--- config.mk ---
export PLATFORM = ihp-sg13g2
export DESIGN_NAME = udp_cmd_rx_flat
export DESIGN_NICKNAME = d
export VERILOG_FILES = /design/src/rtl/udp_cmd_rx_pkg.sv /design/src/rtl/udp_cmd_rx_if.sv /design/src/rtl/udp_cmd_rx.sv /design/src/flat_wrapper.sv
export SDC_FILE = /design/constraint.sdc
export NUM_CORES = 1
export LEC_CHECK = 0
export BUFFER_PORTS_ARGS = -buffer_cell sg13g2_buf_2
export CORE_ASPECT_RATIO = 1.4
export CORE_UTILIZATION = 40
export DETAILED_ROUTE_END_ITERATION = 10
export GPL_ROUTABILITY_DRIVEN = 0
export GPL_TIMING_DRIVEN = 1
export PLACE_DENSITY = 0.61
export RECOVER_POWER = 100
export SYNTH_ARGS = -nofsm -noshare
export SYNTH_HDL_FRONTEND = slang
export SYNTH_SLANG_ARGS = --single-unit
--- constraint.sdc ---
create_clock -name sys_clk -period 1.77 [get_ports sys_clk]
set_clock_uncertainty 0.15 [all_clocks]
set_input_delay 0.0885 -clock sys_clk [delete_from_list [all_inputs] [get_ports sys_clk]]
set_output_delay 0.0885 -clock sys_clk [all_outputs]
set_load 0.005 [all_outputs]
--- src/rtl/udp_cmd_rx_pkg.sv ---
// Shared definitions for the UDP command receiver.
// Contents: payload widths, command magic and length, opcode and status codes,
// ack tag, parser FSM state encoding, payload word layouts and small helpers.
package udp_cmd_rx_pkg;

    localparam int unsigned WORD_W    = 32;
    localparam int unsigned BYTES_W   = 16;
    localparam int unsigned OP_W      = 8;
    localparam int unsigned SEQ_W     = 8;
    localparam int unsigned ARG_W     = 16;
    localparam int unsigned STAT_W    = 8;
    localparam int unsigned TAG_W     = 8;
    localparam int unsigned MODE_W    = 2;
    localparam int unsigned SKIP_W    = 4;
    localparam int unsigned CNT_W     = 2;
    localparam int unsigned CNT_MAX   = 3;
    localparam int unsigned MIN_WORDS = 2;

    localparam logic [WORD_W-1:0]  CMD_MAGIC = 32'h5A5A_C0DE;
    localparam logic [BYTES_W-1:0] CMD_BYTES = 16'd12;

    localparam logic [OP_W-1:0] OP_START    = 8'h01;
    localparam logic [OP_W-1:0] OP_STOP     = 8'h02;
    localparam logic [OP_W-1:0] OP_SET_MODE = 8'h03;
    localparam logic [OP_W-1:0] OP_SET_SKIP = 8'h04;
    localparam logic [OP_W-1:0] OP_PING     = 8'h05;

    localparam logic [STAT_W-1:0] ST_OK  = 8'h00;
    localparam logic [STAT_W-1:0] ST_CHK = 8'h01;
    localparam logic [STAT_W-1:0] ST_OP  = 8'h02;
    localparam logic [STAT_W-1:0] ST_LEN = 8'h03;
    localparam logic [STAT_W-1:0] ST_DUP = 8'h04;

    localparam logic [TAG_W-1:0] ACK_TAG = 8'hAC;

    // Camera mode value that is never accepted.
    localparam logic [MODE_W-1:0] MODE_INVALID = 2'd3;

    typedef enum logic [2:0] {
        S_IDLE      = 3'd0,
        S_W1        = 3'd1,
        S_W2        = 3'd2,
        S_DONE_WAIT = 3'd3,
        S_EVAL      = 3'd4
    } state_e;

    // Payload word 1 layout.
    typedef struct packed {
        logic [OP_W-1:0]  opcode;
        logic [SEQ_W-1:0] seq;
        logic [ARG_W-1:0] arg;
    } cmd_word_t;

    // Acknowledge word layout.
    typedef struct packed {
        logic [TAG_W-1:0]  tag;
        logic [OP_W-1:0]   opcode;
        logic [SEQ_W-1:0]  seq;
        logic [STAT_W-1:0] status;
    } ack_word_t;

    function automatic logic [WORD_W-1:0] cmd_checksum(input logic [WORD_W-1:0] w0,
                                                       input logic [WORD_W-1:0] w1);
        return w0 ^ w1;
    endfunction

    function automatic logic op_known(input logic [OP_W-1:0] op);
        return op inside {OP_START, OP_STOP, OP_SET_MODE, OP_SET_SKIP, OP_PING};
    endfunction

endpackage

--- src/rtl/udp_cmd_rx_if.sv ---
// Bus bundle of the UDP command receiver.
// Carries the UDP receive word stream, the registered stream-control outputs
// and the acknowledge valid/ready handshake.
// slave  : the command receiver (consumes rec_*, ack_ready; drives controls/ack)
// master : the surrounding environment (UDP stack, streaming logic, ack consumer)
interface udp_cmd_rx_if;
    import udp_cmd_rx_pkg::*;

    logic                 rec_en;
    logic [WORD_W-1:0]    rec_data;
    logic                 rec_pkt_done;
    logic [BYTES_W-1:0]   rec_byte_num;

    logic                 stream_en;
    logic [MODE_W-1:0]    cam_mode;
    logic [SKIP_W-1:0]    frame_skip;
    logic                 cmd_strb;

    logic                 ack_valid;
    logic                 ack_ready;
    logic [WORD_W-1:0]    ack_data;
    logic                 ack_ovf;

    modport master (
        output rec_en, rec_data, rec_pkt_done, rec_byte_num, ack_ready,
        input  stream_en, cam_mode, frame_skip, cmd_strb, ack_valid, ack_data, ack_ovf
    );

    modport slave (
        input  rec_en, rec_data, rec_pkt_done, rec_byte_num, ack_ready,
        output stream_en, cam_mode, frame_skip, cmd_strb, ack_valid, ack_data, ack_ovf
    );

endinterface

--- src/rtl/udp_cmd_rx.sv ---
// UDP host command receiver.
// Parses 3-word command packets from the UDP receive stream, validates magic,
// length, checksum, opcode and sequence number, applies accepted commands to
// registered stream controls and posts an acknowledge word per command.
// Ports:
//   sys_clk   : gmii_rx_clk, the only clock
//   sys_rst_n : asynchronous reset, active low
//   bus       : udp_cmd_rx_if.slave (receive stream in, controls + ack out)
module udp_cmd_rx
    import udp_cmd_rx_pkg::*;
(
    input  logic        sys_clk,
    input  logic        sys_rst_n,
    udp_cmd_rx_if.slave bus
);

    state_e               state_q, state_d;
    logic [CNT_W-1:0]     cnt_q, cnt_d;
    logic [WORD_W-1:0]    w0_q, w0_d;
    cmd_word_t            w1_q, w1_d;
    logic [WORD_W-1:0]    w2_q, w2_d;
    logic                 ovl_q, ovl_d;
    logic [BYTES_W-1:0]   byte_num_q, byte_num_d;
    logic [SEQ_W-1:0]     last_seq_q, last_seq_d;
    logic                 last_seq_vld_q, last_seq_vld_d;

    logic                 stream_en_q, stream_en_d;
    logic [MODE_W-1:0]    cam_mode_q, cam_mode_d;
    logic [SKIP_W-1:0]    frame_skip_q, frame_skip_d;
    logic                 cmd_strb_q, cmd_strb_d;
    logic                 ack_valid_q, ack_valid_d;
    ack_word_t            ack_data_q, ack_data_d;
    logic                 ack_ovf_q, ack_ovf_d;

    logic                 ack_load_c;
    logic                 apply_c;
    logic [STAT_W-1:0]    status_c;

    // FSM state register.
    always_ff @(posedge sys_clk or negedge sys_rst_n) begin
        if (!sys_rst_n) begin
            state_q <= S_IDLE;
        end else begin
            state_q <= state_d;
        end
    end

    // FSM next state: end-of-packet wins over word advance (word is still captured).
    always_comb begin
        state_d = state_q;
        if (state_q == S_EVAL) begin
            state_d = S_IDLE;
        end else if (bus.rec_pkt_done) begin
            state_d = S_EVAL;
        end else if (bus.rec_en) begin
            case (state_q)
                S_IDLE:  state_d = S_W1;
                S_W1:    state_d = S_W2;
                S_W2:    state_d = S_DONE_WAIT;
                default: state_d = state_q;
            endcase
        end
    end

    // FSM outputs: packet evaluation, active only in EVAL.
    always_comb begin
        ack_load_c = 1'b0;
        apply_c    = 1'b0;
        status_c   = ST_OK;
        if (state_q == S_EVAL) begin
            if (w0_q != CMD_MAGIC || cnt_q < CNT_W'(MIN_WORDS)) begin
                ack_load_c = 1'b0;
            end else begin
                ack_load_c = 1'b1;
                if (byte_num_q != CMD_BYTES || ovl_q || cnt_q != CNT_W'(CNT_MAX)) begin
                    status_c = ST_LEN;
                end else if (w2_q != cmd_checksum(w0_q, WORD_W'(w1_q))) begin
                    status_c = ST_CHK;
                end else if (!op_known(w1_q.opcode) ||
                             (w1_q.opcode == OP_SET_MODE &&
                              w1_q.arg[MODE_W-1:0] == MODE_INVALID)) begin
                    status_c = ST_OP;
                end else if (last_seq_vld_q && w1_q.seq == last_seq_q) begin
                    status_c = ST_DUP;
                end else begin
                    apply_c = 1'b1;
                end
            end
        end
    end

    // Word capture, saturating word count and overlength tracking.
    always_comb begin
        cnt_d      = cnt_q;
        w0_d       = w0_q;
        w1_d       = w1_q;
        w2_d       = w2_q;
        ovl_d      = ovl_q;
        byte_num_d = byte_num_q;
        if (state_q == S_EVAL) begin
            cnt_d = '0;
            ovl_d = 1'b0;
        end else begin
            if (bus.rec_en) begin
                case (state_q)
                    S_IDLE:      w0_d  = bus.rec_data;
                    S_W1:        w1_d  = cmd_word_t'(bus.rec_data);
                    S_W2:        w2_d  = bus.rec_data;
                    S_DONE_WAIT: ovl_d = 1'b1;
                    default:     ;
                endcase
                if (cnt_q != CNT_W'(CNT_MAX)) begin
                    cnt_d = cnt_q + CNT_W'(1);
                end
            end
            if (bus.rec_pkt_done) begin
                byte_num_d = bus.rec_byte_num;
            end
        end
    end

    // Command application and acknowledge register with overwrite detection.
    always_comb begin
        stream_en_d    = stream_en_q;
        cam_mode_d     = cam_mode_q;
        frame_skip_d   = frame_skip_q;
        last_seq_d     = last_seq_q;
        last_seq_vld_d = last_seq_vld_q;
        cmd_strb_d     = 1'b0;
        ack_valid_d    = ack_valid_q;
        ack_data_d     = ack_data_q;
        ack_ovf_d      = 1'b0;

        if (apply_c) begin
            cmd_strb_d     = 1'b1;
            last_seq_d     = w1_q.seq;
            last_seq_vld_d = 1'b1;
            case (w1_q.opcode)
                OP_START:    stream_en_d  = 1'b1;
                OP_STOP:     stream_en_d  = 1'b0;
                OP_SET_MODE: cam_mode_d   = w1_q.arg[MODE_W-1:0];
                OP_SET_SKIP: frame_skip_d = w1_q.arg[SKIP_W-1:0];
                default:     ;
            endcase
        end

        // A load in the consume cycle replaces the ack without flagging overwrite.
        if (ack_load_c) begin
            ack_valid_d       = 1'b1;
            ack_data_d.tag    = ACK_TAG;
            ack_data_d.opcode = w1_q.opcode;
            ack_data_d.seq    = w1_q.seq;
            ack_data_d.status = status_c;
            ack_ovf_d         = ack_valid_q & ~bus.ack_ready;
        end else if (ack_valid_q && bus.ack_ready) begin
            ack_valid_d = 1'b0;
        end
    end

    // Datapath registers.
    always_ff @(posedge sys_clk or negedge sys_rst_n) begin
        if (!sys_rst_n) begin
            cnt_q          <= '0;
            w0_q           <= '0;
            w1_q           <= '0;
            w2_q           <= '0;
            ovl_q          <= 1'b0;
            byte_num_q     <= '0;
            last_seq_q     <= '0;
            last_seq_vld_q <= 1'b0;
            stream_en_q    <= 1'b0;
            cam_mode_q     <= '0;
            frame_skip_q   <= '0;
            cmd_strb_q     <= 1'b0;
            ack_valid_q    <= 1'b0;
            ack_data_q     <= '0;
            ack_ovf_q      <= 1'b0;
        end else begin
            cnt_q          <= cnt_d;
            w0_q           <= w0_d;
            w1_q           <= w1_d;
            w2_q           <= w2_d;
            ovl_q          <= ovl_d;
            byte_num_q     <= byte_num_d;
            last_seq_q     <= last_seq_d;
            last_seq_vld_q <= last_seq_vld_d;
            stream_en_q    <= stream_en_d;
            cam_mode_q     <= cam_mode_d;
            frame_skip_q   <= frame_skip_d;
            cmd_strb_q     <= cmd_strb_d;
            ack_valid_q    <= ack_valid_d;
            ack_data_q     <= ack_data_d;
            ack_ovf_q      <= ack_ovf_d;
        end
    end

    assign bus.stream_en  = stream_en_q;
    assign bus.cam_mode   = cam_mode_q;
    assign bus.frame_skip = frame_skip_q;
    assign bus.cmd_strb   = cmd_strb_q;
    assign bus.ack_valid  = ack_valid_q;
    assign bus.ack_data   = ack_data_q;
    assign bus.ack_ovf    = ack_ovf_q;

endmodule

--- src/flat_wrapper.sv ---
// flat-port wrapper written by rule: the top's interface ports become plain ports
module udp_cmd_rx_flat import udp_cmd_rx_pkg::*;
  (sys_clk, sys_rst_n, bus_rec_en, bus_rec_data, bus_rec_pkt_done, bus_rec_byte_num, bus_ack_ready, bus_stream_en, bus_cam_mode, bus_frame_skip, bus_cmd_strb, bus_ack_valid, bus_ack_data, bus_ack_ovf);
  udp_cmd_rx_if bus_i ();
  input  logic sys_clk;
  input  logic sys_rst_n;
  input wire logic [$bits(bus_i.rec_en)-1:0] bus_rec_en;
  input wire logic [$bits(bus_i.rec_data)-1:0] bus_rec_data;
  input wire logic [$bits(bus_i.rec_pkt_done)-1:0] bus_rec_pkt_done;
  input wire logic [$bits(bus_i.rec_byte_num)-1:0] bus_rec_byte_num;
  input wire logic [$bits(bus_i.ack_ready)-1:0] bus_ack_ready;
  output wire logic [$bits(bus_i.stream_en)-1:0] bus_stream_en;
  output wire logic [$bits(bus_i.cam_mode)-1:0] bus_cam_mode;
  output wire logic [$bits(bus_i.frame_skip)-1:0] bus_frame_skip;
  output wire logic [$bits(bus_i.cmd_strb)-1:0] bus_cmd_strb;
  output wire logic [$bits(bus_i.ack_valid)-1:0] bus_ack_valid;
  output wire logic [$bits(bus_i.ack_data)-1:0] bus_ack_data;
  output wire logic [$bits(bus_i.ack_ovf)-1:0] bus_ack_ovf;
  assign bus_i.rec_en = bus_rec_en;
  assign bus_i.rec_data = bus_rec_data;
  assign bus_i.rec_pkt_done = bus_rec_pkt_done;
  assign bus_i.rec_byte_num = bus_rec_byte_num;
  assign bus_i.ack_ready = bus_ack_ready;
  assign bus_stream_en = bus_i.stream_en;
  assign bus_cam_mode = bus_i.cam_mode;
  assign bus_frame_skip = bus_i.frame_skip;
  assign bus_cmd_strb = bus_i.cmd_strb;
  assign bus_ack_valid = bus_i.ack_valid;
  assign bus_ack_data = bus_i.ack_data;
  assign bus_ack_ovf = bus_i.ack_ovf;
  udp_cmd_rx u_core (.sys_clk(sys_clk), .sys_rst_n(sys_rst_n), .bus(bus_i));
endmodule
--- ihp-sg13g2_excerpts/config.mk ---
# Some lines of ihp-sg13g2/config.mk
# A value set with ?= is a default, which the design's own settings replace.
export DONT_USE_CELLS += \
sg13g2_lgcp_1 \
sg13g2_sighold \
sg13g2_slgcp_1 \
sg13g2_dfrbp_2
export MIN_ROUTING_LAYER    ?= Metal2
export MAX_ROUTING_LAYER    ?= Metal5
--- ihp-sg13g2_excerpts/tech.lef ---
# Some lines of ihp-sg13g2/lef/sg13g2_tech.lef
LAYER Metal1
  TYPE ROUTING ;
  DIRECTION HORIZONTAL ;
  PITCH 0.42 ;
  WIDTH 0.16 ;
END Metal1
LAYER Metal2
  TYPE ROUTING ;
  DIRECTION VERTICAL ;
  PITCH 0.48 ;
  WIDTH 0.20 ;
END Metal2
LAYER Metal3
  TYPE ROUTING ;
  DIRECTION HORIZONTAL ;
  PITCH 0.42 ;
  WIDTH 0.20 ;
END Metal3
LAYER Metal4
  TYPE ROUTING ;
  DIRECTION VERTICAL ;
  PITCH 0.48 ;
  WIDTH 0.20 ;
END Metal4
LAYER Metal5
  TYPE ROUTING ;
  DIRECTION HORIZONTAL ;
  PITCH 0.42 ;
  WIDTH 0.20 ;
END Metal5
# Some lines of ihp-sg13g2/lef/sg13g2_stdcell.lef
SITE CoreSite
  CLASS CORE ;
  SIZE 0.48 BY 3.78 ;
END CoreSite
--- ihp-sg13g2_excerpts/setRC.tcl ---
# Some lines of ihp-sg13g2/setRC.tcl
# kohm/um and pF/um, for estimates until the routed wires are extracted.
set_layer_rc -layer Metal2 -resistance 2.53519E-03 -capacitance 1.69121E-04
set_layer_rc -layer Metal3 -resistance 1.54329E-03 -capacitance 1.82832E-04
set_layer_rc -layer Metal4 -resistance 6.31424E-04 -capacitance 1.66454E-04
set_layer_rc -layer Metal5 -resistance 6.84051E-04 -capacitance 8.57431E-05
set_wire_rc -signal -resistance 2.07259E-03 -capacitance 1.73072E-04
set_wire_rc -clock -resistance 2.48603E-03 -capacitance 1.44812E-04
--- ihp-sg13g2_excerpts/cells.lib ---
/* An excerpt, not the whole library; the values are those that the flow read. Cells: for some kinds
   of gate, the type with the most total area after synthesis of run 1. It also covers part of the
   worst setup path after synthesis of run 1. Some of that path's arcs have their delay table, with
   only the index points near the path's slews and loads. Of an arc's conditions, only those that
   set its delay on the path are kept. Further tables are examples, with their first few index
   points only. Other cells, attributes and tables are omitted. */
/* ihp-sg13g2/lib/sg13g2_stdcell_typ_1p20V_25C.lib */
library (sg13g2_stdcell_typ_1p20V_25C) {
  delay_model : table_lookup;
  capacitive_load_unit (1,pf);
  leakage_power_unit : "1pW";
  time_unit : "1ns";
  voltage_unit : "1V";
  input_threshold_pct_fall : 50;
  input_threshold_pct_rise : 50;
  nom_temperature : 25;
  nom_voltage : 1.2;
  output_threshold_pct_fall : 50;
  output_threshold_pct_rise : 50;
  slew_lower_threshold_pct_fall : 20;
  slew_lower_threshold_pct_rise : 20;
  slew_upper_threshold_pct_fall : 80;
  slew_upper_threshold_pct_rise : 80;
  operating_conditions (sg13g2_stdcell_typ_1p20V_25C) {
    process : 1;
    temperature : 25;
    voltage : 1.2;
  }
  lu_table_template (TIMING_DELAY_7x7ds1) {
    variable_1 : input_net_transition;
    variable_2 : total_output_net_capacitance;
  }
  power_lut_template (passive_POWER_7x1ds1) {
    variable_1 : input_transition_time;
  }
  cell (sg13g2_and2_1) {
    area : 9.072;
    pin (X) {
      direction : "output";
      function : "(A*B)";
      max_capacitance : 0.3;
      timing () {
        related_pin : "B";
        timing_sense : positive_unate;
        timing_type : combinational;
        cell_rise (TIMING_DELAY_7x7ds1) {
          index_1 ("0.0966, 0.174");
          index_2 ("0.001, 0.0234, 0.039");
          values ( \
            "0.101782, 0.171414, 0.21506", \
            "0.12286, 0.19369, 0.237393" \
          );
        }
      }
    }
    pin (A) {
      direction : "input";
      capacitance : 0.00254256;
    }
    pin (B) {
      direction : "input";
      capacitance : 0.00253612;
    }
  }
  cell (sg13g2_buf_2) {
    area : 9.072;
    pin (X) {
      direction : "output";
      function : "A";
      max_capacitance : 0.6;
      timing () {
        related_pin : "A";
        timing_sense : positive_unate;
        timing_type : combinational;
        cell_rise (TIMING_DELAY_7x7ds1) {
          index_1 ("0.0186, 0.0966");
          index_2 ("0.001, 0.0468");
          values ( \
            "0.0560683, 0.126202", \
            "0.0935084, 0.164723" \
          );
        }
      }
    }
    pin (A) {
      direction : "input";
      capacitance : 0.00261926;
    }
  }
  cell (sg13g2_dfrbpq_1) {
    area : 48.9888;
    cell_leakage_power : 510.516;
    pin (Q) {
      direction : "output";
      function : "IQ";
      max_capacitance : 0.3;
      timing () {
        related_pin : "CLK";
        timing_sense : non_unate;
        timing_type : rising_edge;
        cell_fall (TIMING_DELAY_7x7ds1) {
          index_1 ("0.0186, 0.0966");
          index_2 ("0.001, 0.0234, 0.039");
          values ( \
            "0.154285, 0.209118, 0.243731", \
            "0.191894, 0.246853, 0.281603" \
          );
        }
      }
    }
    pin (CLK) {
      direction : "input";
      capacitance : 0.00276968;
      internal_power () {
        rise_power (passive_POWER_7x1ds1) {
          index_1 ("0.0186, 0.0966");
          values ( \
            "0.0110468, 0.0106605" \
          );
        }
      }
    }
    pin (D) {
      direction : "input";
      capacitance : 0.00141962;
    }
    pin (RESET_B) {
      direction : "input";
      capacitance : 0.00508666;
    }
    ff (IQ,IQN) {
      clear : "RESET_B'";
      clocked_on : "CLK";
      next_state : "D";
    }
  }
  cell (sg13g2_mux2_1) {
    area : 18.144;
    cell_leakage_power : 246.339;
    pin (X) {
      direction : "output";
      function : "(!S*A0)+(S*A1)";
      max_capacitance : 0.3;
      timing () {
        related_pin : "S";
        timing_sense : negative_unate;
        timing_type : combinational;
        when : "(A0 * !A1)";
        cell_fall (TIMING_DELAY_7x7ds1) {
          index_1 ("0.0186, 0.0966, 0.174, 0.3294");
          index_2 ("0.001, 0.0234");
          values ( \
            "0.138607, 0.204684", \
            "0.171992, 0.237997", \
            "0.193266, 0.259153", \
            "0.223782, 0.289763" \
          );
        }
      }
    }
    pin (A0) {
      direction : "input";
      capacitance : 0.00278055;
    }
    pin (A1) {
      direction : "input";
      capacitance : 0.00288461;
    }
    pin (S) {
      direction : "input";
      capacitance : 0.00505031;
    }
  }
  cell (sg13g2_nand2b_1) {
    area : 9.072;
    pin (Y) {
      direction : "output";
      function : "!(!A_N*B)";
      max_capacitance : 0.3;
      timing () {
        related_pin : "A_N";
        timing_sense : positive_unate;
        timing_type : combinational;
        cell_fall (TIMING_DELAY_7x7ds1) {
          index_1 ("0.0186, 0.0966, 0.174");
          index_2 ("0.001, 0.0234");
          values ( \
            "0.0626503, 0.158686", \
            "0.0948581, 0.191487", \
            "0.11484, 0.211766" \
          );
        }
      }
    }
    pin (A_N) {
      direction : "input";
      capacitance : 0.00224218;
    }
    pin (B) {
      direction : "input";
      capacitance : 0.00302537;
    }
  }
  cell (sg13g2_or4_1) {
    area : 14.5152;
    pin (X) {
      direction : "output";
      function : "(A+B+C+D)";
      max_capacitance : 0.3;
      timing () {
        related_pin : "C";
        timing_sense : positive_unate;
        timing_type : combinational;
        cell_fall (TIMING_DELAY_7x7ds1) {
          index_1 ("0.0186, 0.0966");
          index_2 ("0.001, 0.0234, 0.039");
          values ( \
            "0.166238, 0.252877, 0.294672", \
            "0.191865, 0.279143, 0.320768" \
          );
        }
      }
    }
    pin (A) {
      direction : "input";
      capacitance : 0.00258785;
    }
    pin (B) {
      direction : "input";
      capacitance : 0.00249715;
    }
    pin (C) {
      direction : "input";
      capacitance : 0.00246439;
    }
    pin (D) {
      direction : "input";
      capacitance : 0.00238229;
    }
  }
  cell (sg13g2_xnor2_1) {
    area : 14.5152;
    cell_leakage_power : 194.767;
    pin (Y) {
      direction : "output";
      function : "!(A^B)";
      max_capacitance : 0.3;
    }
    pin (A) {
      direction : "input";
      capacitance : 0.00562179;
    }
    pin (B) {
      direction : "input";
      capacitance : 0.00508831;
    }
  }
}
### Yosys cells after proc, flatten, opt, wreduce, memory -nomap -nowiden

Cells that the tools add are included.

* register bits after elaboration: 162
* latch bits: 0
* memory bits (writable): 0
* memory bits (read-only): 0
* bits of input ports: 53
* output and inout bits: 42
* logic and storage cells: 98
* memories kept: 0

* add/subtract/negate cells: 1
* multipliers: 0
* divide/modulo/power cells: 0
* magnitude comparators: 1
* equality and inequality tests: 15
* shift operators: 0
* mux-type cells: 29
* bitwise operators: 4
* reductions and logical operators: 27

Operator list (count)
* two-way mux 8 bit: 5
* != test 32 x 31 -> 1 bit, second input constant: 1
* != test 32 bit: 1
* XOR 32 bit: 1
* == test 8 x 2 -> 1 bit, second input constant: 2
* == test 8 x 3 -> 1 bit, second input constant: 2
* != test 16 x 4 -> 1 bit, second input constant: 1
* two-way mux 1 bit: 15
* AND reduction 2 bit: 7
* two-way mux 3 bit: 4
* nonzero test 2 bit: 5
* nonzero test 5 bit: 2
* case mux 3 bit (3 select lines): 1
* AND reduction 3 bit: 3
* == test 8 x 1 -> 1 bit, second input constant: 1
* == test 8 bit: 1
* == test 3 x 2 -> 1 bit, second input constant: 2
* two-way mux 2 bit: 3
* logical OR 1 bit: 4
* == test 3 x 1 -> 1 bit, second input constant: 1
* == test 3 bit, second input constant: 1
* logical AND 1 bit: 3
* zero test 3 bit: 1
* nonzero test 3 bit: 1
* other kinds (8): 9

### Logic depth before layout (Yosys ltp)

Gate-level depths: netlist of run 1.

* depth after elaboration: 10
* gate-level depth with buffers: 9
* mapped depth without buffers: 7

### Worst setup path before layout of run 1

No wires, ideal clock.

* path type: reg-to-reg
* start point: register u_core.state_q[0]
* end point: register u_core.last_seq_q[2]
* setup time: 0.122 ns
* data arrival time: 1.313 ns
* required time: 1.498 ns
* slack: 0.185 ns
* cell stages (with the launch flop): 9
* buffers on the path: 1
* clock period less this slack: 1.585 ns
* cell sequence: dfrbpq_1 > nand2b_2 > nand2b_1 > or4_1 > nor3_2 > and2_1 > and3_1 > buf_2 > mux2_1

* longest elaborated chain between the ends: 2

Ends and longest elaborated chain
* start: declaration: RTL line udp_cmd_rx.sv:17 `state_e state_q, state_d;`
* start signal: assignment: RTL line udp_cmd_rx.sv:44 `state_q <= state_d;`
* == test 3 bit: RTL line udp_cmd_rx.sv:70 `if (state_q == S_EVAL) begin`
* two-way mux 1 bit: RTL line udp_cmd_rx.sv:70
* end signal: assignment: RTL line udp_cmd_rx.sv:185 `last_seq_q <= last_seq_d;`
* end: declaration: RTL line udp_cmd_rx.sv:24 `logic [SEQ_W-1:0] last_seq_q, last_seq_d;`

No other way between the ends.
A chain may end at the register's enable or synchronous reset.

### Final worst setup path of run 1

* start point: register u_core.w0_q[4]
* end point: register u_core.cam_mode_q[0] (netlist: u_core.bus.cam_mode[0])

* longest elaborated chain between the ends: 7
* elaborated cells between the ends (all ways): 9
* classes of those cells: eq/ne: 2; mux: 4; bitwise: 1; reduce/logical: 2

Ends and longest elaborated chain
* start: declaration: RTL line udp_cmd_rx.sv:19 `logic [WORD_W-1:0] w0_q, w0_d;`
* start signal: assignment: RTL line udp_cmd_rx.sv:180 `w0_q <= w0_d;`
* XOR 32 bit: RTL line udp_cmd_rx_pkg.sv:64 `return w0 ^ w1;`
* != test 32 bit: RTL line udp_cmd_rx.sv:77 `end else if (w2_q != cmd_checksum(w0_q, WORD_W'(w1_q))) begin`
* two-way mux 1 bit: RTL line udp_cmd_rx.sv:77
* two-way mux 1 bit: RTL line udp_cmd_rx.sv:75 `if (byte_num_q != CMD_BYTES || ovl_q || cnt_q != CNT_W'(CNT_MAX)) begin`
* two-way mux 1 bit (*): RTL line udp_cmd_rx.sv:71 `if (w0_q != CMD_MAGIC || cnt_q < CNT_W'(MIN_WORDS)) begin`
* two-way mux 1 bit (*): RTL line udp_cmd_rx.sv:70
* AND reduction 2 bit (no source line) (*)
* end signal: assignment: RTL line udp_cmd_rx.sv:188 `cam_mode_q <= cam_mode_d;`
* end: declaration: RTL line udp_cmd_rx.sv:28 `logic [MODE_W-1:0] cam_mode_q, cam_mode_d;`

Mark *: on every way between the ends. The rest lies on a longest branch, timed or not.

### Use of the excerpt's cells after synthesis of run 1

Cells by type
* dfrbpq_1: count 157, area 7691.2 µm²
* mux2_1: count 136, area 2467.6 µm²
* xnor2_1: count 63, area 914.5 µm²
* and2_1: count 6, area 54.4 µm²
* nand2b_1: count 6, area 54.4 µm²
* buf_2: count 4, area 36.3 µm²
* or4_1: count 1, area 14.5 µm²
* other types (22): count 146, area 1346.2 µm²
* total: count 519, area 12579.2 µm²

### Worst setup path after synthesis of run 1, arc by arc

No wires, ideal clock.

* path type: reg-to-reg
* clock arrival at the launching flip-flop: 0.0000 ns

Arcs
* dfrbpq_1: arc CLK->Q, edges rise->fall, input slew 0.0000 ns, load 0.0141 pF, cell delay 0.1775 ns, output arrival 0.1775 ns
* nand2b_2: arc A_N->Y, edges fall->fall, input slew 0.0522 ns, load 0.0081 pF, cell delay 0.1168 ns, output arrival 0.2943 ns
* nand2b_1: arc A_N->Y, edges fall->fall, input slew 0.0453 ns, load 0.0053 pF, cell delay 0.0920 ns, output arrival 0.3863 ns
* or4_1: arc C->X, edges fall->fall, input slew 0.0480 ns, load 0.0088 pF, cell delay 0.2061 ns, output arrival 0.5924 ns
* nor3_2: arc B->Y, edges fall->rise, input slew 0.0606 ns, load 0.0204 pF, cell delay 0.1656 ns, output arrival 0.7580 ns
* and2_1: arc B->X, edges rise->rise, input slew 0.1738 ns, load 0.0056 pF, cell delay 0.1372 ns, output arrival 0.8953 ns
* and3_1: arc C->X, edges rise->rise, input slew 0.0408 ns, load 0.0027 pF, cell delay 0.1168 ns, output arrival 1.0121 ns
* buf_2: arc A->X, edges rise->rise, input slew 0.0336 ns, load 0.0431 pF, cell delay 0.1280 ns, output arrival 1.1400 ns
* mux2_1: arc S->X, edges rise->fall, input slew 0.0971 ns, load 0.0014 pF, cell delay 0.1734 ns, output arrival 1.3134 ns

* data arrival time: 1.3134 ns
* required time: 1.4980 ns
* slack: 0.1845 ns

==> summary.txt, run 1 <==
RSZ-0062 raised after global routing -> true
DRT Pass-1 Iters -> 4
Pwr Density -> 847.9 nW/um^2
flops & latches, synth -> 157
DRT Metal2 WL -> 13850 um
total power -> 13840 uW
sequential share of the synthesized area -> 61.14%
final-report setup violation count -> 0
CTS sink cnt -> 157
worst path required time -> 1870 ps
Worst-Margin Slew -> 327.9 ps
DR DRC count -> 0
CP Launch Type -> register
core footprint -> 31040 um^2
die area -> 45260 um^2
CTS H-Tree Depth -> 5
Post-Syn Area -> 12580 um^2
Hold Crit Class -> primary input to register
Tapcells -> 0
status -> complete, but fails checks
Ys Warns -> 1
Initial Util -> 40.53%
ant diodes -> 0
RR Startpoint -> u_core.w0_q[4]
Fillers -> 1619
Slew Limit Fails -> 0
Post-DP HPWL -> 18540 um
Util after Layout -> 52.61%
Slew headroom -> 86.92%
most common cell after layout, fill and taps aside -> dfrbpq_1
die height -> 244.8 um
Nets -> 832
RR Endpoint -> u_core.bus.cam_mode[0]
hold path startpoint -> bus_rec_pkt_done
Post-Synthesis Cells -> 519
slowest stage delay, CP -> 280 ps
synth top area cells -> dfrbpq_1, mux2_1, xnor2_1
worst skew pair latency -> 370 ps
Cell Chain, Critical Path -> buf_1, nand4_1, or4_1, nor3_2, and4_1, nand4_1, buf_2, mux2_1
routed wire length -> 24150 um
DR vias -> 4686
Yosys top cell area share -> 61.14%
CTS Buf Count -> 49
synthesized area per cell -> 24.24 um^2
maximum VDD drop -> 7782 uV
failing checks -> max-fanout violations
max-fanout violation count -> 1
CTS clk-pin slew, worst paths -> 30 ps
IO buf count -> 85
Routed wire per std cell -> 30.97 um
DR WL Metal4 -> 198 um
largest net degree at the start of global routing -> 17
share of cells above drive strength 1 -> 16.54%
largest fanout on the critical path -> 3
Buf+Inv Stages, Crit Path -> 2
hold path cells -> 3
CP arrival -> 1800 ps
Detailed Route Iter0 Violations -> 179
Main synth FF type -> dfrbpq_1
Hold EP -> u_core.state_q[0]
FP Rows -> 55
root buf cell -> buf_8
total gr overflow -> 0
Top cell by count, worst path -> nand4_1
TritonCTS clock tree -> built
critical path capture point type -> register
Leak Pwr -> 1.058 uW
global router's overall resource usage -> 7.320%
Crit-path slowest cell -> or4_1
initial antenna violation count -> 0
Final Critical Period -> 1703 ps
Metal3 WL post-DR -> 10080 um
Syn-to-layout area delta -> 29.80%
most frequent cells in the layout -> dfrbpq_1, mux2_1, buf_1
vias in the first global route -> 5257
unique cell type count in the Yosys netlist -> 29
vias per inst -> 6.008
Max Clk Rate -> 587.2 MHz
Reg2Reg Depth -> 8
area leader, netlist -> dfrbpq_1
sequential cell area -> 7702 um^2
Die W -> 184.9 um
ANT nets after route -> 0
Max Buffers Root-to-Sink -> 3
R2R Setup Slk -> 70 ps
final hold viol count -> 0
first-pass GRT wire length -> 37430 um
# Max-Cap Violations -> 0
hold_ws -> 94.92 ps
delay-heaviest family, CP -> simple AND/OR/NAND/NOR gates
Ports -> 95
Multi-input gate area -> 4674 um^2
Setup CP Type -> register to register
final cycle utilization of the critical path -> 96.22%
[per-layer routing]
layer | part of all wire (%) | GRT usage [%]
Metal2 | 57 | 19.05
Metal3 | 42 | 10.95
Metal4 | 0.82 | 0
Metal5 | 0.091 | 0
[stage by stage]
| step | instances | TNS [ps] | setup slack, ps | area [um^2] |
|---|---|---|---|---|
| 6_report | 780 | 0 | 66.87 | 16330 |
| 5_1_grt | 780 | -291.8 | -35.10 | 16330 |
| 4_1_cts | 776 | 0 | 5.568 | 16330 |
| 3_5_place_dp | 671 | -448.1 | -52.12 | 13910 |
| 3_3_place_gp | 671 | -732.3 | -61.92 | 13910 |
| 2_1_floorplan | 527 | 0 | 184.5 | 12640 |
[cells by family (layout without fill, tap and decap cells)]
group	Yosys count	in the layout	share of synthesized area (%)
AOI/OAI and AO/OA	16	16	1.168
xor gates and xnor gates	72	72	8.308
buffers and inverters	43	296	2.351
DFF	157	157	61.14
muxes	136	136	19.62
other	1	9	0.05770
and+or+nand+nor	94	94	7.356
[where the power goes]
part / switching [uW] / internal [uW]
Combinational: 1160 / 1580
Clock: 1200 / 2680
Sequential: 660 / 6570
Total: 3010 / 10800
[repair_timing]
item                                   in CTS  in global routing
endpoints found under the hold margin     126                  0
pin swaps                                   4                 12
hold buffers                               53                  0
setup endpoints to repair                  15                 30
setup buffers                               1                  4
resized for setup                           3                 16
[worst reg2reg max path, delay by kind of cell (launching register included)]
kind | cells | stage delay [ps]
AND/OR/NAND/NOR | 5 | 910
buffers and inverters | 2 | 210
flip-flops | 1 | 180
multiplexers | 1 | 130
[Yosys cell counts, types with 2 or more instances]
master,count
dfrbpq_1,157
mux2_1,136
xnor2_1,63
buf_1,26
nor4_1,17
nand2_1,14
inv_1,13
o21ai_1,12
nand4_1,11
nor2_1,10
xor2_1,9
nor3_1,7
and2_1,6
nand2b_1,6
and3_1,4
buf_2,4
nor2b_1,4
a21oi_1,3
and4_1,3
or2_1,3
nand3_1,2
nor3_2,2
[registers in the layout, indices dropped and copies added, names as in the netlist]
register,flops
u_core.bus.ack_data,20
u_core.bus.cmd_strb,1
u_core.last_seq_q,8
u_core.cnt_q,2
u_core.bus.ack_ovf,1
u_core.last_seq_vld_q,1
u_core.w0_q,32
u_core.ovl_q,1
u_core.bus.cam_mode,2
u_core.bus.stream_en,1
u_core.bus.frame_skip,4
u_core.bus.ack_valid,1
u_core.w2_q,32
u_core.w1_q,32
u_core.state_q,3
u_core.byte_num_q,16
[worst max path at each step]
stage                                         to         startpoint  cells past startpoint  slack (ps)
after floorplan             u_core.last_seq_q[2]  u_core.state_q[0]                      8         180
final                     u_core.bus.cam_mode[0]     u_core.w0_q[4]                      8          70
after CTS                 u_core.bus.cam_mode[0]    u_core.w0_q[21]                      8           6
after detailed placement    u_core.last_seq_q[7]    u_core.w0_q[21]                     10         -50
after global routing        u_core.last_seq_q[7]    u_core.w1_q[21]                      9         -40
after global placement      u_core.last_seq_q[7]    u_core.w0_q[21]                     10         -60
[area by class of cell]
cell class | instances | share of cell area [%]
repair buffers | 231 | 14.06
multi-input cells | 318 | 28.63
tie cells | 9 | 0.4000
flip-flops and latches | 157 | 47.17
clock inverters | 3 | 0.1000
clock buffers | 49 | 9.212
inverters | 13 | 0.4334
No activity file was read; power rests on OpenSTA's default activity.
==> run 2: changes to the inputs <==
--- a/config.mk
+++ b/config.mk
@@ -11,6 +11,7 @@
 export DETAILED_ROUTE_END_ITERATION = 10
 export GPL_ROUTABILITY_DRIVEN = 0
 export GPL_TIMING_DRIVEN = 1
+export MAX_ROUTING_LAYER = Metal4
 export PLACE_DENSITY = 0.61
 export RECOVER_POWER = 100
 export SYNTH_ARGS = -nofsm -noshare
==> run 2 against run 1 <==
Net effect: the run still ends with max-fanout violations unresolved; largest cell class unchanged; worst hold slack worse by 2.6 ps; fmax shrank 0.54%; largest power group unchanged; highest routed layer is now Metal4; sequential power is essentially flat; register-to-register slack barely moved; first-iteration DRC count shrank 23%; setup slack worse by 9.2 ps; via count grew 0.13%.
==> summary.txt, run 2 (synthesis results as in run 1) <==
status -> complete, but fails checks (unchanged)
failing checks -> max-fanout violations (unchanged)
Setup CP Type -> register to register (unchanged)
Detailed Route Iter0 Violations -> 137 (was 179)
first-pass GRT wire length -> 37510 um (was 37430 um)
Worst-Margin Slew -> 335.4 ps (was 327.9 ps)
initial antenna violation count -> 0 (unchanged)
Multi-input gate area -> 4685 um^2 (was 4674 um^2)
CTS Buf Count -> 49 (unchanged)
ANT nets after route -> 0 (unchanged)
die area -> 45260 um^2 (unchanged)
most frequent cells in the layout -> dfrbpq_1, mux2_1, buf_1 (unchanged)
root buf cell -> buf_8 (unchanged)
pre-CTS WS -> -52.12 ps (unchanged)
final cycle utilization of the critical path -> 96.74% (was 96.22%)
Ports -> 95 (unchanged)
critical path capture point type -> register (unchanged)
final-report setup violation count -> 0 (unchanged)
Syn-to-layout area delta -> 30.17% (was 29.80%)
most common cell after layout, fill and taps aside -> dfrbpq_1 (unchanged)
CTS H-Tree Depth -> 5 (unchanged)
worst skew pair latency -> 370 ps (about the same)
Buf+Inv Stages, Crit Path -> 3 (was 2)
final hold viol count -> 0 (unchanged)
largest fanout on the critical path -> 5 (was 3)
core footprint -> 31040 um^2 (unchanged)
DR vias -> 4692 (was 4686)
Post-DP HPWL -> 18540 um (unchanged)
global router's overall resource usage -> 10.08% (was 7.320%)
TritonCTS clock tree -> built (unchanged)
total power -> 13840 uW (about the same)
vias per inst -> 5.985 (was 6.008)
Cell Chain, Critical Path -> buf_1, xnor2_1, xnor2_1, nor4_1, nand4_1, nor2_2, buf_1, nand4_1, buf_2, mux2_1 (was buf_1, nand4_1, or4_1, nor3_2, and4_1, nand4_1, buf_2, mux2_1)
largest net degree at the start of global routing -> 17 (unchanged)
Final Critical Period -> 1712 ps (was 1703 ps)
delay-heaviest family, CP -> simple AND/OR/NAND/NOR gates (unchanged)
Crit-path slowest cell -> dfrbpq_1 (was or4_1)
CP Launch Type -> register (unchanged)
Routed wire per std cell -> 30.65 um (was 30.97 um)
sequential cell area -> 7706 um^2 (was 7702 um^2)
Max Clk Rate -> 584.0 MHz (was 587.2 MHz)
worst path required time -> 1870 ps (about the same)
Max Buffers Root-to-Sink -> 3 (unchanged)
# Max-Cap Violations -> 0 (unchanged)
Pwr Density -> 845.5 nW/um^2 (was 847.9 nW/um^2)
setup slack after layout -> 57.63 ps (was 66.87 ps)
CTS clk-pin slew, worst paths -> 30 ps (about the same)
Top Registers -> u_core.w0_q x32, u_core.w1_q x32, u_core.w2_q x32 (unchanged)
routed wire length -> 24030 um (was 24150 um)
CTS sink cnt -> 157 (unchanged)
ant diodes -> 0 (unchanged)
die height -> 244.8 um (unchanged)
Slew Limit Fails -> 0 (unchanged)
max-fanout violation count -> 1 (unchanged)
CP arrival -> 1810 ps (was 1800 ps)
share of cells above drive strength 1 -> 17.09% (was 16.54%)
vias in the first global route -> 5280 (was 5257)
Fillers -> 1618 (was 1619)
Nets -> 836 (was 832)
IO buf count -> 85 (unchanged)
Die W -> 184.9 um (unchanged)
DR DRC count -> 0 (unchanged)
Slew headroom -> 86.62% (was 86.92%)
Hold Crit Class -> primary input to register (unchanged)
Leak Pwr -> 1.054 uW (was 1.058 uW)
Tapcells -> 0 (unchanged)
RSZ-0062 raised after global routing -> true (unchanged)
slowest stage delay, CP -> 190 ps (was 280 ps)
Initial Util -> 40.53% (unchanged)
FP Rows -> 55 (unchanged)
maximum VDD drop -> 7791 uV (was 7782 uV)
total gr overflow -> 0 (unchanged)
DRT Pass-1 Iters -> 4 (unchanged)
-- run 2: cell types whose count changed in the layout (fill, tap and decap cells not counted) --
cell | before | now
dfrbpq_1 | 151 | 149
dfrbpq_2 | 6 | 8
buf_2 | 58 | 59
inv_2 | 0 | 1
nor4_1 | 10 | 9
nor4_2 | 7 | 8
buf_1 | 118 | 121
inv_1 | 16 | 15
-- run 2: through the flow --
stage / setup TNS [ps] / std cells / utilization (%) / hold WS, ps / area, um^2
6_report: 0 / 784 / 52.76 / 92.31 / 16380
5_1_grt: -608.9 / 784 / 52.76 / 66.70 / 16380
4_1_cts: 0 / 776 / 52.60 / 76.73 / 16330
3_5_place_dp: -448.1 / 671 / 44.82 / 85.48 / 13910
3_3_place_gp: -732.3 / 671 / 44.82 / 79.94 / 13910
2_1_floorplan: 0 / 527 / - / -8.783 / 12640
-- run 2: power breakdown --
part	total [uW]	switching (uW)	internal (uW)
sequential	7230	664	6570
clock	3870	1180	2680
combinational	2740	1150	1590
total	13800	3000	10800
-- run 2: worst min-delay path: cells and delay by family --
kind | cells | cell delay, ps
buffers and inverters | 2 | 440
and+or+nand+nor | 1 | 40
-- run 2: layout make-up --
class	instances	area share, %
tie cells	9	0.3989
flip-flops and latches	157	47.06
clock inverters	3	0.09972
clock buffers	49	9.186
multi-input cells	318	28.61
inverters	13	0.4432
repair buffers	235	14.20
-- run 2: worst paths after layout --
| path | from | slack (ps) | depth (start not counted) | endpoint |
|---|---|---|---|---|
| setup / recovery | u_core.w0_q[16] | 60 | 10 | u_core.bus.cam_mode[0] |
| hold / removal | bus_rec_pkt_done | 90 | 3 | u_core.state_q[0] |
| setup reg to reg | u_core.w0_q[16] | 60 | 10 | u_core.bus.cam_mode[0] |
| hold reg to reg | u_core.cnt_q[1] | 150 | 2 | u_core.cnt_q[1] |
| max in group asynchronous | sys_rst_n | 500 | 5 | u_core.w1_q[11] |
| min in group asynchronous | sys_rst_n | 300 | 2 | u_core.byte_num_q[9] |
-- run 2: per-layer routing --
layer	global-route usage, %	up-vias	wire [um]
Metal5	-	-	0
Metal4	0	0	193
Metal3	11.00	45	10060
Metal2	19.02	2189	13780
Metal1	-	2458	-
-- run 2: repair_timing --
action | in CTS | in global routing
hold endpoints to repair | 126 | 0
gates resized for setup | 3 | 21
setup buffers | 1 | 8
pin swaps | 4 | 18
endpoints found under the setup margin | 15 | 31
hold buffers | 53 | 0
==> run 3: changes to the inputs <==
--- a/config.mk
+++ b/config.mk
@@ -14,6 +14,7 @@
 export MAX_ROUTING_LAYER = Metal4
 export PLACE_DENSITY = 0.61
 export RECOVER_POWER = 100
+export SLEW_MARGIN = 20
 export SYNTH_ARGS = -nofsm -noshare
 export SYNTH_HDL_FRONTEND = slang
 export SYNTH_SLANG_ARGS = --single-unit
==> constraint.sdc (replaced) <==
create_clock -name sys_clk -period 2 [get_ports sys_clk]
set_clock_uncertainty 0.15 [all_clocks]
set_input_delay 0.1 -clock sys_clk [delete_from_list [all_inputs] [get_ports sys_clk]]
set_output_delay 0.1 -clock sys_clk [all_outputs]
set_load 0.005 [all_outputs]
==> run 3 against run 2 <==
Net effect: the run still ends with max-fanout violations unresolved; setup slack improved by 89 ps; utilization fell by 1.4 points; register-to-register slack improved by 90 ps; final cell count fell by 4.8%; fmax fell by 7.6%; via count fell by 2.5%; critical endpoint is now u_core.bus.ack_data[23].
==> summary.txt, run 3 (synthesis results as in run 1) <==
Leak Pwr -> 1.073 uW (was 1.054 uW)
IO buf count -> 85 (unchanged)
Ports -> 95 (unchanged)
Nets -> 798 (was 836)
Slew headroom -> 84.94% (was 86.62%)
failing checks -> max-fanout violations (unchanged)
setup TNS -> 0 ps (unchanged)
largest net degree at the start of global routing -> 17 (unchanged)
ant diodes -> 0 (unchanged)
Initial Util -> 40.53% (unchanged)
critical path capture point type -> register (unchanged)
final-report setup violation count -> 0 (unchanged)
first-pass GRT wire length -> 37390 um (was 37510 um)
Placed Area -> 13640 um^2 (was 13910 um^2)
DR vias -> 4573 (was 4692)
vias in the first global route -> 5103 (was 5280)
CP arrival -> 1950 ps (was 1810 ps)
FP Rows -> 55 (unchanged)
routed wire length -> 24490 um (was 24030 um)
ANT nets after route -> 0 (unchanged)
Detailed Route Iter0 Violations -> 187 (was 137)
Routed wire per std cell -> 32.83 um (was 30.65 um)
most frequent cells in the layout -> dfrbpq_1, mux2_1, buf_1 (unchanged)
Syn-to-layout area delta -> 26.79% (was 30.17%)
Slew Limit Fails -> 0 (unchanged)
status -> complete, but fails checks (unchanged)
CTS Buf Count -> 49 (unchanged)
root buf cell -> buf_8 (unchanged)
largest fanout on the critical path -> 6 (was 5)
Setup CP Type -> register to register (unchanged)
initial antenna violation count -> 0 (unchanged)
vias per inst -> 6.130 (was 5.985)
maximum VDD drop -> 7668 uV (was 7791 uV)
worst path required time -> 2090 ps (was 1870 ps)
DRT Pass-1 Iters -> 4 (unchanged)
uppermost layer routed -> Metal4 (unchanged)
most common cell after layout, fill and taps aside -> dfrbpq_1 (unchanged)
CTS clk-pin slew, worst paths -> 30 ps (about the same)
Pwr Density -> 757.2 nW/um^2 (was 845.5 nW/um^2)
Die W -> 184.9 um (unchanged)
CTS H-Tree Depth -> 5 (unchanged)
DRT Metal2 WL -> 13790 um (was 13780 um)
Fillers -> 1648 (was 1618)
total gr overflow -> 0 (unchanged)
Final Critical Period -> 1853 ps (was 1712 ps)
share of cells above drive strength 1 -> 14.21% (was 17.09%)
Worst-Margin Slew -> 377.7 ps (was 335.4 ps)
TritonCTS clock tree -> built (unchanged)
die area -> 45260 um^2 (unchanged)
hold_ws -> 93.22 ps (was 92.31 ps)
post-route cell area -> 15950 um^2 (was 16380 um^2)
RSZ-0062 raised after global routing -> false (was true)
Post-DP HPWL -> 18530 um (was 18540 um)
global router's overall resource usage -> 10.17% (was 10.08%)
Multi-input gate area -> 4589 um^2 (was 4685 um^2)
final hold viol count -> 0 (unchanged)
sequential cell area -> 7691 um^2 (was 7706 um^2)
Max Buffers Root-to-Sink -> 3 (unchanged)
DR WL Metal4 -> 421 um (was 193 um)
Tapcells -> 0 (unchanged)
die height -> 244.8 um (unchanged)
Hold Crit Class -> primary input to register (unchanged)
Top Registers -> u_core.w0_q x32, u_core.w1_q x32, u_core.w2_q x32 (unchanged)
# Max-Cap Violations -> 0 (unchanged)
max-fanout violation count -> 1 (unchanged)
final cycle utilization of the critical path -> 92.66% (was 96.74%)
Max Clk Rate -> 539.6 MHz (was 584.0 MHz)
Metal3 WL post-DR -> 10280 um (was 10060 um)
worst skew pair latency -> 370 ps (about the same)
core footprint -> 31040 um^2 (unchanged)
DR DRC count -> 0 (unchanged)
CP Launch Type -> register (unchanged)
CTS sink cnt -> 157 (unchanged)
## run 3: final timing paths
check                                   from                       to  slack (ps)  cells past startpoint
setup / recovery           u_core.state_q[0]  u_core.bus.ack_data[23]         150                      7
hold reg to reg              u_core.cnt_q[1]          u_core.cnt_q[1]         140                      2
setup reg to reg           u_core.state_q[0]  u_core.bus.ack_data[23]         150                      7
hold / removal              bus_rec_pkt_done        u_core.state_q[0]          90                      3
max in group asynchronous          sys_rst_n  u_core.bus.ack_data[16]         700                      5
min in group asynchronous          sys_rst_n          u_core.w1_q[22]         430                      3
## run 3: power by group
part	switching, uW	internal, uW
registers	654	5800
clock network	1050	2370
logic	886	1310
## run 3: per-stage QoR
step / setup slack, ps / util, % / power (uW) / cells
after floorplan: 414.5 / - / 7916 / 527
after global placement: 70.10 / 43.93 / 8586 / 635
after detailed placement: 29.50 / 43.93 / 8636 / 635
after CTS: 22.33 / 51.62 / 12150 / 740
after global routing: 19.63 / 51.39 / 12590 / 746
final: 146.8 / 51.39 / 12080 / 746
## run 3: cell type report
| class | count | share of cell area [%] |
|---|---|---|
| clock buffer | 49 | 9.431 |
| timing repair buffer | 197 | 12.62 |
| clock inverter | 3 | 0.1024 |
| inverter | 13 | 0.4437 |
| sequential | 157 | 48.23 |
| tie | 9 | 0.4096 |
| multi-input combinational | 318 | 28.77 |
## run 3: repair_timing
| item | CTS | global route |
|---|---|---|
| resized for setup | 0 | 2 |
| setup endpoints to repair | 0 | 16 |
| setup buffers | 0 | 6 |
| hold endpoints to repair | 120 | 0 |
| hold buffers | 53 | 0 |
## run 3: worst max-delay path, cell delays in order, from the launching register on
cell	delay, ps
dfrbpq_1	200
nand2b_2	130
nand2b_1	160
or4_1	230
nor3_1	150
buf_1	230
buf_1	250
mux2_1	210
## run 3: routing by layer
layer / vias to the layer above / GRT usage (%)
Metal5: - / -
Metal4: 0 / 0
Metal3: 50 / 11.15
Metal2: 2139 / 19.14
Metal1: 2384 / -
